$ cat src/rtl/read_burst_issue_if.sv
// AXI4 read-address channel bundle between the burst issuer and the AXI fabric.
interface read_burst_issue_if #(
    parameter int ASIZE = 32
);
    logic [ASIZE-1:0] axi_araddr;
    logic [7:0]       axi_arlen;
    logic [2:0]       axi_arsize;
    logic [1:0]       axi_arburst;
    logic             axi_arvalid;
    logic             axi_arready;

    modport master (
        output axi_araddr,
        output axi_arlen,
        output axi_arsize,
        output axi_arburst,
        output axi_arvalid,
        input  axi_arready
    );

    modport slave (
        input  axi_araddr,
        input  axi_arlen,
        input  axi_arsize,
        input  axi_arburst,
        input  axi_arvalid,
        output axi_arready
    );
endinterface

$ cat src/rtl/read_burst_issue.sv
// Per-frame AXI4 read-address generator: full bursts, then one tail burst,
// gated by read-data FIFO space and paced by the length summer's status.
module read_burst_issue #(
    parameter int NOR_BURST_LEN = 128,
    parameter int AXI_DSIZE     = 256,
    parameter int ASIZE         = 32,
    parameter int LSIZE         = 9,
    parameter int FSIZE         = 10,
    parameter int STATUS_LAT    = 3
) (
    input  logic             clock,
    input  logic             rst,
    input  logic             enable,
    input  logic             fsync,
    input  logic [ASIZE-1:0] base_addr,
    input  logic             tail_status,
    input  logic [LSIZE-1:0] tail_len,
    input  logic [FSIZE-1:0] fifo_space,
    output logic             burst_req,
    output logic             tail_req,
    output logic             busy,
    output logic             frame_done,
    read_burst_issue_if.master ar
);
    localparam int unsigned BYTES = AXI_DSIZE / 8;
    localparam int          CW    = $clog2(STATUS_LAT + 2);

    typedef enum logic [2:0] {IDLE, SETTLE, CHECK, AR_NOR, AR_TAIL, DONE} state_t;

    state_t           state_q, state_d;
    logic [ASIZE-1:0] addr_q, addr_d;
    logic [ASIZE-1:0] pend_addr_q, pend_addr_d;
    logic             pend_q, pend_d;
    logic [CW-1:0]    cnt_q, cnt_d;
    logic             busy_q, busy_d;
    logic             arvalid_q, arvalid_d;
    logic [ASIZE-1:0] araddr_q, araddr_d;
    logic [7:0]       arlen_q, arlen_d;
    logic [8:0]       beats_q, beats_d;
    logic             burst_req_q, burst_req_d;
    logic             tail_req_q, tail_req_d;
    logic             frame_done_q, frame_done_d;

    logic             accept;
    logic             handshake;
    logic [8:0]       tail_beats;
    logic [31:0]      space32;

    assign accept    = fsync & enable;
    assign handshake = arvalid_q & ar.axi_arready;
    assign space32   = 32'(fifo_space);

    // Clamp the tail length to the largest legal AXI4 INCR burst.
    always_comb begin
        if (32'(tail_len) > 32'd256) tail_beats = 9'd256;
        else                         tail_beats = 9'(tail_len);
    end

    // State and datapath registers; asynchronous reset clears everything.
    always_ff @(posedge clock or posedge rst) begin
        if (rst) begin
            state_q      <= IDLE;
            addr_q       <= '0;
            pend_addr_q  <= '0;
            pend_q       <= 1'b0;
            cnt_q        <= '0;
            busy_q       <= 1'b0;
            arvalid_q    <= 1'b0;
            araddr_q     <= '0;
            arlen_q      <= '0;
            beats_q      <= '0;
            burst_req_q  <= 1'b0;
            tail_req_q   <= 1'b0;
            frame_done_q <= 1'b0;
        end else begin
            state_q      <= state_d;
            addr_q       <= addr_d;
            pend_addr_q  <= pend_addr_d;
            pend_q       <= pend_d;
            cnt_q        <= cnt_d;
            busy_q       <= busy_d;
            arvalid_q    <= arvalid_d;
            araddr_q     <= araddr_d;
            arlen_q      <= arlen_d;
            beats_q      <= beats_d;
            burst_req_q  <= burst_req_d;
            tail_req_q   <= tail_req_d;
            frame_done_q <= frame_done_d;
        end
    end

    // Next-state logic: settle, check status/space, issue AR, handle restarts.
    always_comb begin
        state_d      = state_q;
        addr_d       = addr_q;
        pend_addr_d  = pend_addr_q;
        pend_d       = pend_q;
        cnt_d        = cnt_q;
        busy_d       = busy_q;
        arvalid_d    = arvalid_q;
        araddr_d     = araddr_q;
        arlen_d      = arlen_q;
        beats_d      = beats_q;
        burst_req_d  = 1'b0;
        tail_req_d   = 1'b0;
        frame_done_d = 1'b0;

        case (state_q)
            IDLE: begin
                pend_d = 1'b0;
                if (accept) begin
                    addr_d  = base_addr;
                    busy_d  = 1'b1;
                    cnt_d   = CW'(STATUS_LAT);
                    state_d = SETTLE;
                end
            end
            SETTLE: begin
                if (accept) begin
                    addr_d = base_addr;
                    cnt_d  = CW'(STATUS_LAT);
                end else begin
                    cnt_d = cnt_q - 1'b1;
                    if (cnt_d == '0) state_d = CHECK;
                end
            end
            CHECK: begin
                if (accept) begin
                    addr_d  = base_addr;
                    cnt_d   = CW'(STATUS_LAT);
                    state_d = SETTLE;
                end else if (!tail_status) begin
                    if (space32 >= 32'(NOR_BURST_LEN)) begin
                        araddr_d  = addr_q;
                        arlen_d   = 8'(NOR_BURST_LEN - 1);
                        beats_d   = 9'(NOR_BURST_LEN);
                        arvalid_d = 1'b1;
                        state_d   = AR_NOR;
                    end
                end else if (tail_beats == '0) begin
                    tail_req_d = 1'b1;
                    state_d    = DONE;
                end else if (space32 >= 32'(tail_beats)) begin
                    araddr_d  = addr_q;
                    arlen_d   = 8'(tail_beats - 9'd1);
                    beats_d   = tail_beats;
                    arvalid_d = 1'b1;
                    state_d   = AR_TAIL;
                end
            end
            AR_NOR, AR_TAIL: begin
                if (handshake) begin
                    arvalid_d = 1'b0;
                    if (accept || pend_q) begin
                        // A frame restart requested while AR was outstanding
                        // takes effect only now; the burst is not reported.
                        addr_d  = accept ? base_addr : pend_addr_q;
                        pend_d  = 1'b0;
                        cnt_d   = CW'(STATUS_LAT);
                        state_d = SETTLE;
                    end else begin
                        addr_d = addr_q + ASIZE'(32'(beats_q) * BYTES);
                        if (state_q == AR_NOR) begin
                            burst_req_d = 1'b1;
                            // burst_req reaches the summer a cycle after the
                            // handshake, so its settle window starts one later.
                            cnt_d       = CW'(STATUS_LAT + 1);
                            state_d     = SETTLE;
                        end else begin
                            tail_req_d = 1'b1;
                            state_d    = DONE;
                        end
                    end
                end else if (accept) begin
                    pend_d      = 1'b1;
                    pend_addr_d = base_addr;
                end
            end
            DONE: begin
                frame_done_d = 1'b1;
                busy_d       = 1'b0;
                state_d      = IDLE;
                if (accept) begin
                    addr_d  = base_addr;
                    busy_d  = 1'b1;
                    cnt_d   = CW'(STATUS_LAT);
                    state_d = SETTLE;
                end
            end
            default: state_d = IDLE;
        endcase
    end

`ifndef SYNTHESIS
    // Tail lengths above 256 indicate a summer/issuer configuration mismatch.
    always_ff @(posedge clock) begin
        if (!rst && state_q == CHECK && tail_status && 32'(tail_len) > 32'd256)
            $warning("read_burst_issue: tail_len %0d exceeds 256, clamped", tail_len);
    end
`endif

    assign burst_req      = burst_req_q;
    assign tail_req       = tail_req_q;
    assign busy           = busy_q;
    assign frame_done     = frame_done_q;
    assign ar.axi_araddr  = araddr_q;
    assign ar.axi_arlen   = arlen_q;
    assign ar.axi_arsize  = 3'($clog2(BYTES));
    assign ar.axi_arburst = 2'b01;
    assign ar.axi_arvalid = arvalid_q;
endmodule

$ cat src/flat_wrapper.sv
// flat-port wrapper written by rule: the top's interface ports become plain ports
module read_burst_issue_flat 
#(
    parameter int NOR_BURST_LEN = 128,
    parameter int AXI_DSIZE     = 256,
    parameter int ASIZE         = 32,
    parameter int LSIZE         = 9,
    parameter int FSIZE         = 10,
    parameter int STATUS_LAT    = 3
)
  (clock, rst, enable, fsync, base_addr, tail_status, tail_len, fifo_space, burst_req, tail_req, busy, frame_done, ar_axi_araddr, ar_axi_arlen, ar_axi_arsize, ar_axi_arburst, ar_axi_arvalid, ar_axi_arready);
  read_burst_issue_if #(.ASIZE(ASIZE)) ar_i ();
  input  logic clock;
  input  logic rst;
  input  logic enable;
  input  logic fsync;
  input  logic [ASIZE-1:0] base_addr;
  input  logic tail_status;
  input  logic [LSIZE-1:0] tail_len;
  input  logic [FSIZE-1:0] fifo_space;
  output logic burst_req;
  output logic tail_req;
  output logic busy;
  output logic frame_done;
  output wire logic [$bits(ar_i.axi_araddr)-1:0] ar_axi_araddr;
  output wire logic [$bits(ar_i.axi_arlen)-1:0] ar_axi_arlen;
  output wire logic [$bits(ar_i.axi_arsize)-1:0] ar_axi_arsize;
  output wire logic [$bits(ar_i.axi_arburst)-1:0] ar_axi_arburst;
  output wire logic [$bits(ar_i.axi_arvalid)-1:0] ar_axi_arvalid;
  input wire logic [$bits(ar_i.axi_arready)-1:0] ar_axi_arready;
  assign ar_axi_araddr = ar_i.axi_araddr;
  assign ar_axi_arlen = ar_i.axi_arlen;
  assign ar_axi_arsize = ar_i.axi_arsize;
  assign ar_axi_arburst = ar_i.axi_arburst;
  assign ar_axi_arvalid = ar_i.axi_arvalid;
  assign ar_i.axi_arready = ar_axi_arready;
  read_burst_issue #(.NOR_BURST_LEN(NOR_BURST_LEN), .AXI_DSIZE(AXI_DSIZE), .ASIZE(ASIZE), .LSIZE(LSIZE), .FSIZE(FSIZE), .STATUS_LAT(STATUS_LAT)) u_core (.clock(clock), .rst(rst), .enable(enable), .fsync(fsync), .base_addr(base_addr), .tail_status(tail_status), .tail_len(tail_len), .fifo_space(fifo_space), .burst_req(burst_req), .tail_req(tail_req), .busy(busy), .frame_done(frame_done), .ar(ar_i));
endmodule
$ cat config.mk
export PLATFORM = asap7
export DESIGN_NAME = read_burst_issue_flat
export DESIGN_NICKNAME = d
export VERILOG_FILES = /design/src/rtl/read_burst_issue_if.sv /design/src/rtl/read_burst_issue.sv /design/src/flat_wrapper.sv
export SDC_FILE = /design/constraint.sdc
export NUM_CORES = 1
export LEC_CHECK = 0
export BUFFER_PORTS_ARGS = -buffer_cell BUFx2_ASAP7_75t_R
export CORE_MARGIN = 1.5
export CORE_UTILIZATION = 49
export CORNER = TC
export CTS_CLUSTER_SIZE = 20
export DETAILED_ROUTE_END_ITERATION = 10
export PLACE_DENSITY_LB_ADDON = 0.08
export SKIP_CTS_REPAIR_TIMING = 1
export SLEW_MARGIN = 20
export SYNTH_ARGS = -nofsm -noshare
export SYNTH_HDL_FRONTEND = slang
export SYNTH_SLANG_ARGS = --single-unit
$ cat constraint.sdc
# times in ps, capacitances in fF
create_clock -name clock -period 380 [get_ports clock]
set_input_delay 76 -clock clock [delete_from_list [all_inputs] [get_ports clock]]
set_output_delay 76 -clock clock [all_outputs]
set_load 1 [all_outputs]
# After elaboration in Yosys (flattened, before gate mapping)

Cells that the tools add are included.

Bits in registers: 125
Output and inout bits: 50
Logic and storage cells: 128

Add/subtract/negate cells: 3
$lt $le $gt $ge: 3
Equality and inequality tests: 22
Mux-type cells: 62
Bitwise gates (word level): 4
Reduce and logical (&&, ||, !) cells: 21

Operators with widths:

| kind                | count |
|---|---|
| $mux 32             | 8 |
| $pmux 32 s2         | 1 |
| $mux 3              | 16 |
| $mux 9              | 5 |
| $add 32x14->32      | 1 |
| $mux 8              | 4 |
| $mux 1              | 22 |
| $pmux 3 s5          | 1 |
| $ne 2x1->1 const B  | 6 |
| $reduce_and 6->1    | 2 |
| $ge 10x8->1 const B | 1 |
| $ge 10x9->1         | 1 |
| $reduce_bool 2->1   | 5 |
| $gt 9x9->1 const B  | 1 |
| $logic_not 9->1     | 1 |
| $pmux 3 s3          | 1 |
| $pmux 1 s2          | 4 |
| $sub 8x1->8 const B | 1 |
| $eq 3x2->1 const B  | 2 |
| $eq 3x3->1 const B  | 2 |
| $logic_not 3->1     | 2 |
| $ne 2x2->1 const B  | 3 |
| $ne 3x1->1 const B  | 2 |
| $ne 3x2->1 const B  | 2 |
| 16 further kinds    | 21 |

# Longest topological paths before layout

Gate-level depths: netlist (run 1).

Depth in word-level cells: 8
Mapped depth: 12
Gate-level depth less buffers: 11

# Worst setup path before layout (run 1)

Ideal clock, no wire load.

Path type: register to register
From: register u_core.beats_q[6]
To: register u_core.addr_q[31]
Setup time: 26.8 ps
Data arrival time: 389.9 ps
Required time: 353.2 ps
Slack: -36.8 ps
Cell stages (with the launch flop): 11
Buffers on the path: 1
Clock period less this slack: 416.8 ps
Path through: DFFASRHQNx1 > XNOR2x1 > OR4x1 > OR3x1 > AO21x1 > AO22x2 > OR5x1 > BUFx3 > OR4x1 > OA211x2 > OAI22x1

Cells in the longest elaborated chain, start to end: 4

RTL lines:

| element                | RTL line                | text |
|---|---|---|
| start, declared        | read_burst_issue.sv:39  | `logic [8:0] beats_q, beats_d;` |
| start signal, assigned | read_burst_issue.sv:85  | `beats_q <= beats_d;` |
| $add 32x14->32         | read_burst_issue.sv:162 | `addr_d = addr_q + ASIZE'(32'(beats_q) * BYTES);` |
| $mux 32                | read_burst_issue.sv:154 | `if (accept \|\| pend_q) begin` |
| $mux 32                | read_burst_issue.sv:152 | `if (handshake) begin` |
| $pmux 32 s2            | read_burst_issue.sv:108 | `case (state_q)` |
| end signal, assigned   | read_burst_issue.sv:77  | `addr_q <= addr_d;` |
| end, declared          | read_burst_issue.sv:31  | `logic [ASIZE-1:0] addr_q, addr_d;` |

Every way passes these cells. The select of a mux whose other input is x is not followed.
A chain may end at the register's enable or synchronous reset.

# Final worst setup path (run 1)

From: register u_core.addr_q[8]
To: register u_core.addr_q[31]

Cells in the longest elaborated chain, start to end: 4

RTL lines:

| element        | RTL line |
|---|---|
| $add 32x14->32 | read_burst_issue.sv:162 |
| $mux 32        | read_burst_issue.sv:154 |
| $mux 32        | read_burst_issue.sv:152 |
| $pmux 32 s2    | read_burst_issue.sv:108 |

Every way passes these cells. The select of a mux whose other input is x is not followed.

==> impl_results.md, run 1 <==
* Port bufs at between 100 and 150
* Routed wire length at around 2400 um
* Pre-CTS WS at -21.9 ps
* Crit. End Element: flip-flop
* Largest cells by area after synthesis: DFFASRHQNx1, AOI21x1, AO21x1
* Post-synth cell types at 38
* DR vias at about 8,200
* Largest net degree at the start of global routing at roughly 50
* H-tree Lvls at 4
* Layer with the highest usage: M2
* Share of layout cells above drive strength 1 at 0.301
* Detailed-route DRC error count at 0
* Post-DR vias/cell at roughly 6.9
* Max_cap viols at 0
* Outcome: complete, but fails checks
* CP required at 441 ps
* Max VDD drop at just over 0.005 V
* DIE AREA at 319 um^2
* GR M4 Demand/Resource at 0.0284
* Total Neg Setup Slack at -182 ps
* CTS tree: built
* Inserted Diodes at 0
* CTS root buf: BUFx4
* Die H at around 18 um
* Final setup violation count at 15
* Num ports at 107
* Worst-Skew Late Latency at between 80 and 90 ps
* Starting Density at 0.501
* DR pass1 iterations at 4
* CTS buffer count at 17
* Core Footprint at roughly 220 um^2
* First-pass GRT wire length at between 3000 and 4000 um
* Worst-Margin Slew at about 170 ps
* Avg Cell Area, Syn at 0.136 um^2
* Fin cells at approximately 1,200
* Hold Violations, Final at 0
* Placer Congestion at 0.554
* Rows at 54
* CP Launch Type: flip-flop
* Die width at approximately 18 um
* M2 WL at roughly 1000 um
* Final instance area at approximately 130 um^2
* Final ANT Viol Nets at 0
* Vias in the first global route at between 7,000 and 8,000
* Final-report max-slew violation count at 0
* P per Cell Area at 18,500 mW/mm^2
* Drt wl/cell at around 2.0 um
* Worst-path clk slew at between 15 and 20 ps
* Sequential fraction of the synthesis area at 0.439
* Max Fclk at ~2500 MHz
* Clock Sink Count at 125
* Dominant synthesized flop cell: DFFASRHQNx1
* Power Total at approximately 2.5 mW
* Synth Instances at just under 800
* Ys async rst share at 1.00
* Violated checks: negative setup slack
* DP HPWL at around 1800 um
* M3 usage at 0.155
* GR M2 Demand/Resource at 0.239
* Post-layout net count at between 1,000 and 1,500
* RSZ-0062 raised after global routing: yes
* GRT Total Usage at 0.0893
* Hold slack at ~11 ps
* Slew HR at 0.473
* Drt initial violations at roughly 200
* Critical path fanouts, max at 4
* Synthesized cell area at about 110 um^2
* Routed wl M3 at a little over 1000 um
* Yosys top cell by area: DFFASRHQNx1
* Synth warnings at 1
* Hold Crit Class: input pin to flip-flop
* Period utilization at 1.06
* Leak at approximately 97 nW
* Area after DPL at around 130 um^2
* Area grow syn2layout at 24.0%
* DR WL M4 at between 200 and 250 um
* Clk_skew at 6.47 ps
* Placed Instances at 1,157
* Grt total ovfl at 0
* Clock buffer depth at 2
* Final min period at between 400 and 500 ps
* Synth top area share at 0.439
* Final worst setup slack at -24.2 ps
* Setup CP Type: flip-flop to flip-flop
* Number of synthesized register bits at 125
* Final Util at 0.621
* Data arrival, critical path at approximately 460 ps
[placed cells by master, fill, tap and decap left out, types with 8 or more instances in the layout]
master and count:
AND2x2 18, AND3x1 14, AND4x1 45, AO21x1 77
AO221x1 8, AOI21x1 58, BUFx10 21, BUFx2 101
BUFx3 77, BUFx6f 12, DFFASRHQNx1 125, INVx1 120
NAND2x1 20, NOR2x1 44, OA211x2 28, OA21x2 18
OAI21x1 15, OR2x2 9, OR3x1 44, OR4x1 17
TIEHIx1 128, XNOR2x2 9
[synth_stat cells, types with 18 or more instances]
library cell,count
DFFASRHQNx1,125
INVx1,122
AO21x1,77
AOI21x1,58
BUFx2,58
AND4x1,45
NOR2x1,44
OR3x1,44
OA211x2,28
NAND2x1,20
AND2x2,18
OA21x2,18
[worst paths after layout]
path                                          start                       end  slack (ps)  depth (start not counted)
max                                u_core.addr_q[8]         u_core.addr_q[31]         -24                          9
min                                   base_addr[15]    u_core.pend_addr_q[15]          11                          2
max reg2reg                        u_core.addr_q[8]         u_core.addr_q[31]         -24                          9
min reg2reg                u_core.ar.axi_araddr[23]  u_core.ar.axi_araddr[23]          57                          1
max in group asynchronous                       rst         u_core.beats_q[4]         239                          3
min in group asynchronous                       rst    u_core.ar.axi_arlen[2]          15                          2
[report_power, final]
part           switching, mW  total (mW)  internal, mW
Clock                  0.177       0.425         0.248
Sequential             0.157       0.822         0.665
Combinational          0.619        1.23         0.608
[cell type report]
class,instances,area [um^2]
Tap cell,108,3.15
Fill cell,1229,81.8
Timing Repair Buffer,193,16.4
Tie cell,130,5.69
Clock buffer,22,4.33
Clock inverter,10,0.933
Multi-Input combinational cell,482,50.7
Sequential cell,125,47.4
Inverter,123,5.44
[sequential cells by signal, summed over array words and instances, names as in the netlist, 3 cells and up]
register and cells:
u_core.state_q 3, u_core.ar.axi_arlen 8, u_core.addr_q 32, u_core.pend_addr_q 32, u_core.ar.axi_araddr 32, u_core.beats_q 9, u_core.cnt_q 3
[metal layers]
layer	part of all wire	up-vias
M3	0.43	469
M7	0	-
M5	0.025	0
M4	0.099	62
M1	-	3163
M2	0.44	4502
M6	0	0
[kinds of logic after synthesis]
group,share of synthesized area
AND/OR/NAND/NOR,0.190
XOR/XNOR,0.0242
AO/OA/AOI/OAI,0.244
other,0.000810
adder cells (fa/ha/maj),0.0104
buffers and inverters,0.0915
flip-flops,0.439
[critical path: stages, from the launching register on]
cell         delay, ps
DFFASRHQNx1         73
XNOR2x1             31
OR4x1               37
OR3x1               32
AO21x1              23
AO22x2              30
OR5x1               60
OR4x1               45
OA211x2             34
OAI22x1             14
Power figures use the tool's default switching activity.
==> inputs of run 2 (changes only) <==
- CORE_ASPECT_RATIO: unset -> 1.2
==> run 2 against run 1 <==
  * The flow still finishes with violations (negative setup slack)
  * Count of clock-buffer cells in the layout is 2 lower
  * Non-clock buffer count increased by 7
  * Fmax rose by 1.3%
  * First-iteration DRC count up 24%
  * Cell count grew 1.4%
  * Flip-flop and latch count unchanged
  * Global-route usage up 0.060 points
  * Register-to-register slack improved by 5 ps
==> impl_results.md, run 2 (same netlist as run 1, synthesis figures left out) <==
* CTS buffer count at 17 (unchanged)
* Post-DR vias/cell at 6.76 (-1.6%)
* Most frequent cells in the layout: TIEHIx1, DFFASRHQNx1, INVx1
* Area grow syn2layout at 24.8%
* Detailed-route DRC error count at 0 (unchanged)
* Max_cap viols at 0 (unchanged)
* Area of the multi-input gates at 50.7 um^2 (+0.12%)
* CTS root buf: BUFx4
* RSZ-0062 raised after global routing: yes
* Final setup violation count at 11 (-4)
* Outcome: complete, but fails checks
* Power Total at 2.47 mW (about the same)
* Final min period at 399 ps (-5.25 ps)
* Clock buffer depth at 2 (unchanged)
* Final-report max-slew violation count at 0 (unchanged)
* DIE AREA at 319 um^2 (+0.12%)
* Critical-path cell list: XNOR2x1, OR4x1, OR3x1, AO21x1, AO22x2, OR5x1, OR4x1, OA211x2, OAI22x1
* Flop-to-flop setup slack at -19 ps (+5 ps)
* Die width at 16.6 um (-7.2%)
* Placed Instances at 1,170 (+1.1%)
* Share of layout cells above drive strength 1 at 0.307 (+0.00539)
* Leak at 98.1 nW (+1.1%)
* Vias in the first global route at 7,348 (-0.84%)
* Worst-path clk slew at 16 ps (about the same)
* Max VDD drop at 0.00514 V (+0.50%)
* Die H at 19.3 um (+7.9%)
* GRT Total Usage at 0.0899 (+0.000601)
* Violated checks: negative setup slack
* DP HPWL at 1810 um (+0.86%)
* Crit. End Element: flip-flop
* Max Fclk at 2510 MHz (+1.3%)
* CP Launch Type: flip-flop
* H-tree Lvls at 4 (unchanged)
* Period utilization at 1.05 (-0.0138)
* Worst-Skew Late Latency at 83 ps (-3 ps)
* Num ports at 107 (unchanged)
* Core Footprint at 215 um^2 (-0.31%)
* Final Util at 0.627 (+0.00573)
* DR vias at 8,183 (-0.16%)
* Worst-Margin Slew at 166 ps (-2.51 ps)
* Data arrival, critical path at 457 ps (-8 ps)
* Fin cells at 1,210 (+1.4%)
* Grt total ovfl at 0 (unchanged)
* Clk_skew at 4.98 ps (-1.48 ps)
* Largest net degree at the start of global routing at 49 (unchanged)
* CP required at 438 ps (-3 ps)
* P per Cell Area at 18,300 mW/mm^2 (-0.68%)
* Port bufs at 101 (unchanged)
* Final worst setup slack at -18.9 ps (+5.25 ps)
* Final ANT Viol Nets at 0 (unchanged)
* Most common cell after layout, fill and taps aside: TIEHIx1
* Slew HR at 0.481 (+0.00785)
* Post-layout net count at 1,137 (+0.62%)
* Drt initial violations at 251 (+24%)
* CTS tree: built
* Fillers at 1,243 (+1.1%)
* Inserted Diodes at 0 (unchanged)
* Slowest stage delay, CP at 67 ps (-7 ps)
* Setup CP Type: flip-flop to flip-flop
* Critical path fanouts, max at 4 (unchanged)
* Hold Crit Class: input pin to flip-flop
* Register area at 47.4 um^2 (unchanged)
* Rows at 59 (+9.3%)
* Placer Congestion at 0.552 (-0.51%)
* Pre-CTS WS at -16.7 ps (+5.23 ps)
* Hold slack at 14.1 ps (+2.69 ps)
* Starting Density at 0.502 (+0.00156)
* Hold Violations, Final at 0 (unchanged)
* Routed wire length at 2370 um (+0.72%)
* Drt wl/cell at 1.96 um (-0.69%)
* DR pass1 iterations at 4 (unchanged)
* First-pass GRT wire length at 3770 um (+0.51%)
* Most frequent cell on the critical path: OR4x1
* Clock Sink Count at 125 (unchanged)
* CP max-delay cell: DFFASRHQNx1
==> run 2: worst paths after layout <==
path,startpoint,end,cells after the start
worst max-delay path,u_core.addr_q[10],u_core.addr_q[31],9
worst min-delay path,base_addr[25],u_core.pend_addr_q[25],2
worst max register to register,u_core.addr_q[10],u_core.addr_q[31],9
worst min register to register,u_core.ar.axi_araddr[21],u_core.ar.axi_araddr[21],1
max in group asynchronous,rst,u_core.busy,3
min in group asynchronous,rst,u_core.ar.axi_araddr[22],2
==> run 2: area by class of cell <==
class	instances	share of cell area
Tie cell	130	0.0422
Clock buffer	20	0.0276
Timing Repair Buffer	200	0.128
Clock inverter	12	0.00801
Inverter	123	0.0404
Tap cell	118	0.0255
Multi-Input combinational cell	482	0.376
Sequential cell	125	0.352
==> run 2: critical path, delay by kind of cell (launching register included) <==
family,cells,cell delay [ps]
AO/OA/AOI/OAI,4,100
XOR/XNOR,1,31
flip-flops,1,67
AND/OR/NAND/NOR,4,174
==> run 2: power breakdown <==
part	leakage (nW)	switching (mW)	internal, mW
clock network	6.75	0.176	0.215
logic	69.0	0.622	0.635
registers	22.4	0.158	0.665
==> run 2: metal layers <==
layer | routed length (um) | GRT usage | up-vias
M1 | - | - | 3176
M2 | 989 | 0.225 | 4495
M3 | 1070 | 0.165 | 436
M4 | 209 | 0.0244 | 76
M5 | 93 | 0.0292 | 0
M6 | 0 | 0 | 0
M7 | 0 | 0 | -
==> run 2: stage by stage <==
stage               cell area, um^2  setup TNS [ps]
floorplan                       114            -197
global placement                129            -393
detailed placement              129            -532
CTS                             134            -143
global route                    135            -248
finish                          135            -122
==> inputs of run 3 (changes only) <==
- ABC_AREA: unset -> 1
==> run 3 against run 2 <==
  * Critical path depth increased by 4
  * Count of clock-buffer cells in the layout increased by 8
  * Sequential share of layout area decreased by 1.5 points
  * First-iteration DRC count decreased by 6.4%
  * Register-to-register slack improved by 34 ps
  * Critical endpoint is now u_core.addr_q[20]
  * Clock skew increased by 1.4 ps
  * Area after synthesis increased by 9.1%
  * The flow now finishes without violations
  * Largest power group unchanged
==> impl_results.md, run 3 <==
* Outcome: finished clean
* Final-report max-slew violation count at 0 (unchanged)
* Data arrival, critical path at 428 ps (-29 ps)
* Yosys top cell by area: DFFASRHQNx1
* Largest cells by area after synthesis: DFFASRHQNx1, NOR2x1, NAND2x1
* P_int at 1.58 mW (+4.6%)
* Vias in the first global route at 8,113 (+10%)
* H-tree Lvls at 4 (unchanged)
* Net Sw Frac at 0.418 (+0.0313)
* Critical path fanouts, max at 4 (unchanged)
* Placed Instances at 1,256 (+7.4%)
* DP HPWL at 1960 um (+8.1%)
* Dominant synthesized flop cell: DFFASRHQNx1
* Detailed-route DRC error count at 0 (unchanged)
* Post-DR vias/cell at 6.55 (-3.2%)
* Period utilization at 0.961 (-0.0887)
* Ys async rst share at 1.00 (unchanged)
* Largest net degree at the start of global routing at 66 (+35%)
* Share of layout cells above drive strength 1 at 0.249 (-0.0581)
* CTS root buf: BUFx4
* DR pass1 iterations at 3 (-1)
* DR vias at 8,448 (+3.2%)
* Crit. End Element: flip-flop
* Inserted Diodes at 0 (unchanged)
* Final setup violation count at 0 (-11)
* Max_cap viols at 0 (unchanged)
* Clock buffer depth at 2 (unchanged)
* Synth warnings at 1 (unchanged)
* Final Util at 0.597 (-0.0297)
* Switch Pwr at 1.14 mW (+19%)
* Most frequent cell on the critical path: NAND2x1
* Flop-to-flop setup slack at 15 ps (+34 ps)
* Die H at 20.0 um (+3.7%)
* CP required at 443 ps (+5 ps)
* First-pass GRT wire length at 4040 um (+7.1%)
* Drt wl/cell at 1.95 um (about the same)
* P per Cell Area at 19,300 mW/mm^2 (+5.4%)
* CTS buffer count at 17 (unchanged)
* Leak at 97.0 nW (-1.2%)
* Routed wire length at 2520 um (+6.5%)
* Fillers at 1,393 (+12%)
* Hold Crit Class: input pin to async pin
* GRT Total Usage at 0.0900 (about the same)
* Max Fclk at 2740 MHz (+9.2%)
* Max VDD drop at 0.00543 V (+5.6%)
* R2R Path End: u_core.addr_q[20]
* Setup CP Type: flip-flop to flip-flop
* Hold Violations, Final at 0 (unchanged)
* Worst-path clk slew at 14 ps (-2 ps)
* Final ANT Viol Nets at 0 (unchanged)
* Most common cell after layout, fill and taps aside: TIEHIx1
* Die width at 17.2 um (+3.6%)
* Critical-path cell list: NAND2x1, INVx1, NOR2x1, NAND2x1, OAI21x1, NAND2x1, OAI21x1, NAND2x1, BUFx3, NOR2x1, NOR2x1, OR3x1, AOI21x1
* Core Footprint at 236 um^2 (+9.7%)
* Slew HR at 0.524 (+0.0428)
* Hold slack at 10.8 ps (-3.26 ps)
* Reg2Reg Depth at 13 (+4)
* Clk_skew at 6.34 ps (+1.36 ps)
* CP max-delay cell: DFFASRHQNx1
* Rows at 62 (+5.1%)
* Total Neg Setup Slack at 0 ps (+122 ps)
* Worst-Skew Late Latency at 85 ps (+2 ps)
* CP Launch Type: flip-flop
* Number of synthesized register bits at 125 (unchanged)
* DIE AREA at 343 um^2 (+7.5%)
* Sequential share of power at 0.297 (-0.036)
* Num ports at 107 (unchanged)
* RSZ-0062 raised after global routing: no
* Synth Instances at 907 (+14%)
* CTS tree: built
* Post-synth cell types at 35 (-7.9%)
* Slowest stage delay, CP at 72 ps (+5 ps)
* Worst r2r src: u_core.beats_q[4]
* Most frequent cells after synthesis: DFFASRHQNx1, NOR2x1, INVx1, NAND2x1, AO21x1
* Post-layout net count at 1,212 (+6.6%)
* Final min period at 365 ps (-33.7 ps)
* Fin cells at 1,290 (+6.6%)
* Placer Congestion at 0.570 (+3.3%)
* Avg Cell Area, Syn at 0.130 um^2 (-4.6%)
* Most frequent cells in the layout: TIEHIx1, DFFASRHQNx1, NOR2x1
* Clock Sink Count at 125 (unchanged)
* Drt initial violations at 235 (-6.4%)
* Synthesized cell area at 118 um^2 (+9.1%)
* Grt total ovfl at 0 (unchanged)
* Port bufs at 101 (unchanged)
* Worst-Margin Slew at 152 ps (-13.7 ps)
* Area grow syn2layout at 19.6%
* Sequential fraction of the synthesis area at 0.402 (-0.0365)
* Starting Density at 0.499 (-0.00292)
* Count leader, synth: DFFASRHQNx1
* Comb power frac at 0.549 (+0.040)
* Clk pwr share at 0.155 (-0.004)
* Synth top area share at 0.402 (-0.0365)
## run 3: cell types whose count changed after synthesis, moves of 9 or more
cell,delta
OR4x1,-17
BUFx2,-16
AND2x2,+21
OA21x2,+30
NAND2x1,+77
OR3x1,-30
OAI21x1,+38
NOR2x1,+80
AOI22x1,+9
AND4x1,-40
OA211x2,-26
AO32x1,+18
AO21x1,+19
AOI21x1,-23
## run 3: layer usage
| metal | routed length, um | part of all wire | vias to the layer above | GRT usage |
|---|---|---|---|---|
| M7 | 0 | 0 | - | 0 |
| M6 | 0 | 0 | 0 | 0 |
| M5 | 74 | 0.029 | 0 | 0.0227 |
| M4 | 168 | 0.067 | 73 | 0.0267 |
| M3 | 1440 | 0.57 | 346 | 0.209 |
| M2 | 840 | 0.33 | 4690 | 0.174 |
| M1 | - | - | 3339 | - |
## run 3: kinds of logic (layout without fill, tap and decap cells)
kind of cell | after synthesis | count (layout) | share of synthesized area
compound gates | 284 | 284 | 0.260
simple gates | 317 | 317 | 0.246
other cells | 2 | 130 | 0.000742
flops | 125 | 125 | 0.402
buf+inv | 171 | 302 | 0.0801
xor+xnor | 7 | 7 | 0.00953
fa+ha+maj | 1 | 1 | 0.00173
## run 3: power groups by stage
stage / clock network (mW) / registers [mW] / logic, mW
2_1_floorplan: 0 / 0.796 / 1.25
3_3_place_gp: 0 / 0.816 / 1.48
3_5_place_dp: 0 / 0.816 / 1.50
4_1_cts: 0.425 / 0.810 / 1.50
5_1_grt: 0.438 / 0.821 / 1.58
6_report: 0.421 / 0.807 / 1.49
## run 3: stage by stage
| step | instance area (um^2) | total power, mW | setup WS (ps) |
|---|---|---|---|
| CTS | 141 | 2.73 | 6.50 |
| global placement | 135 | 2.30 | 5.98 |
| global route | 141 | 2.84 | 0.419 |
| floorplan | 123 | 2.05 | 8.50 |
| finish | 141 | 2.72 | 14.8 |
| detailed placement | 135 | 2.31 | 0.368 |
## run 3: worst max-delay path by stage
stage,endpoint,slack (ps),depth (start not counted),start
detailed placement,u_core.ar.axi_araddr[19],0.4,14,tail_len[0]
global route,u_core.addr_q[22],0.4,13,u_core.beats_q[4]
floorplan,u_core.ar.axi_araddr[13],9,15,tail_len[1]
finish,u_core.addr_q[20],15,13,u_core.beats_q[4]
global placement,u_core.ar.axi_araddr[19],6,14,tail_len[4]
CTS,u_core.addr_q[20],6,13,u_core.addr_q[9]
## run 3: worst max-delay path: cells and delay by family, from the launching register on
kind / cells / cell delay (ps)
AOI/OAI and AO/OA: 3 / 61
and+or+nand+nor: 8 / 168
DFF: 1 / 72
buffers and inverters: 2 / 40
## run 3: layout make-up
cell class	count	area, um^2	area share
timing repair buffer	152	12.8	0.0906
tap	124	3.62	0.0257
clock buffer	28	4.97	0.0353
clock inverter	3	0.248	0.00176
inverter	119	5.28	0.0375
sequential	125	47.4	0.336
multi-input combinational	609	60.9	0.432
tie	130	5.69	0.0404
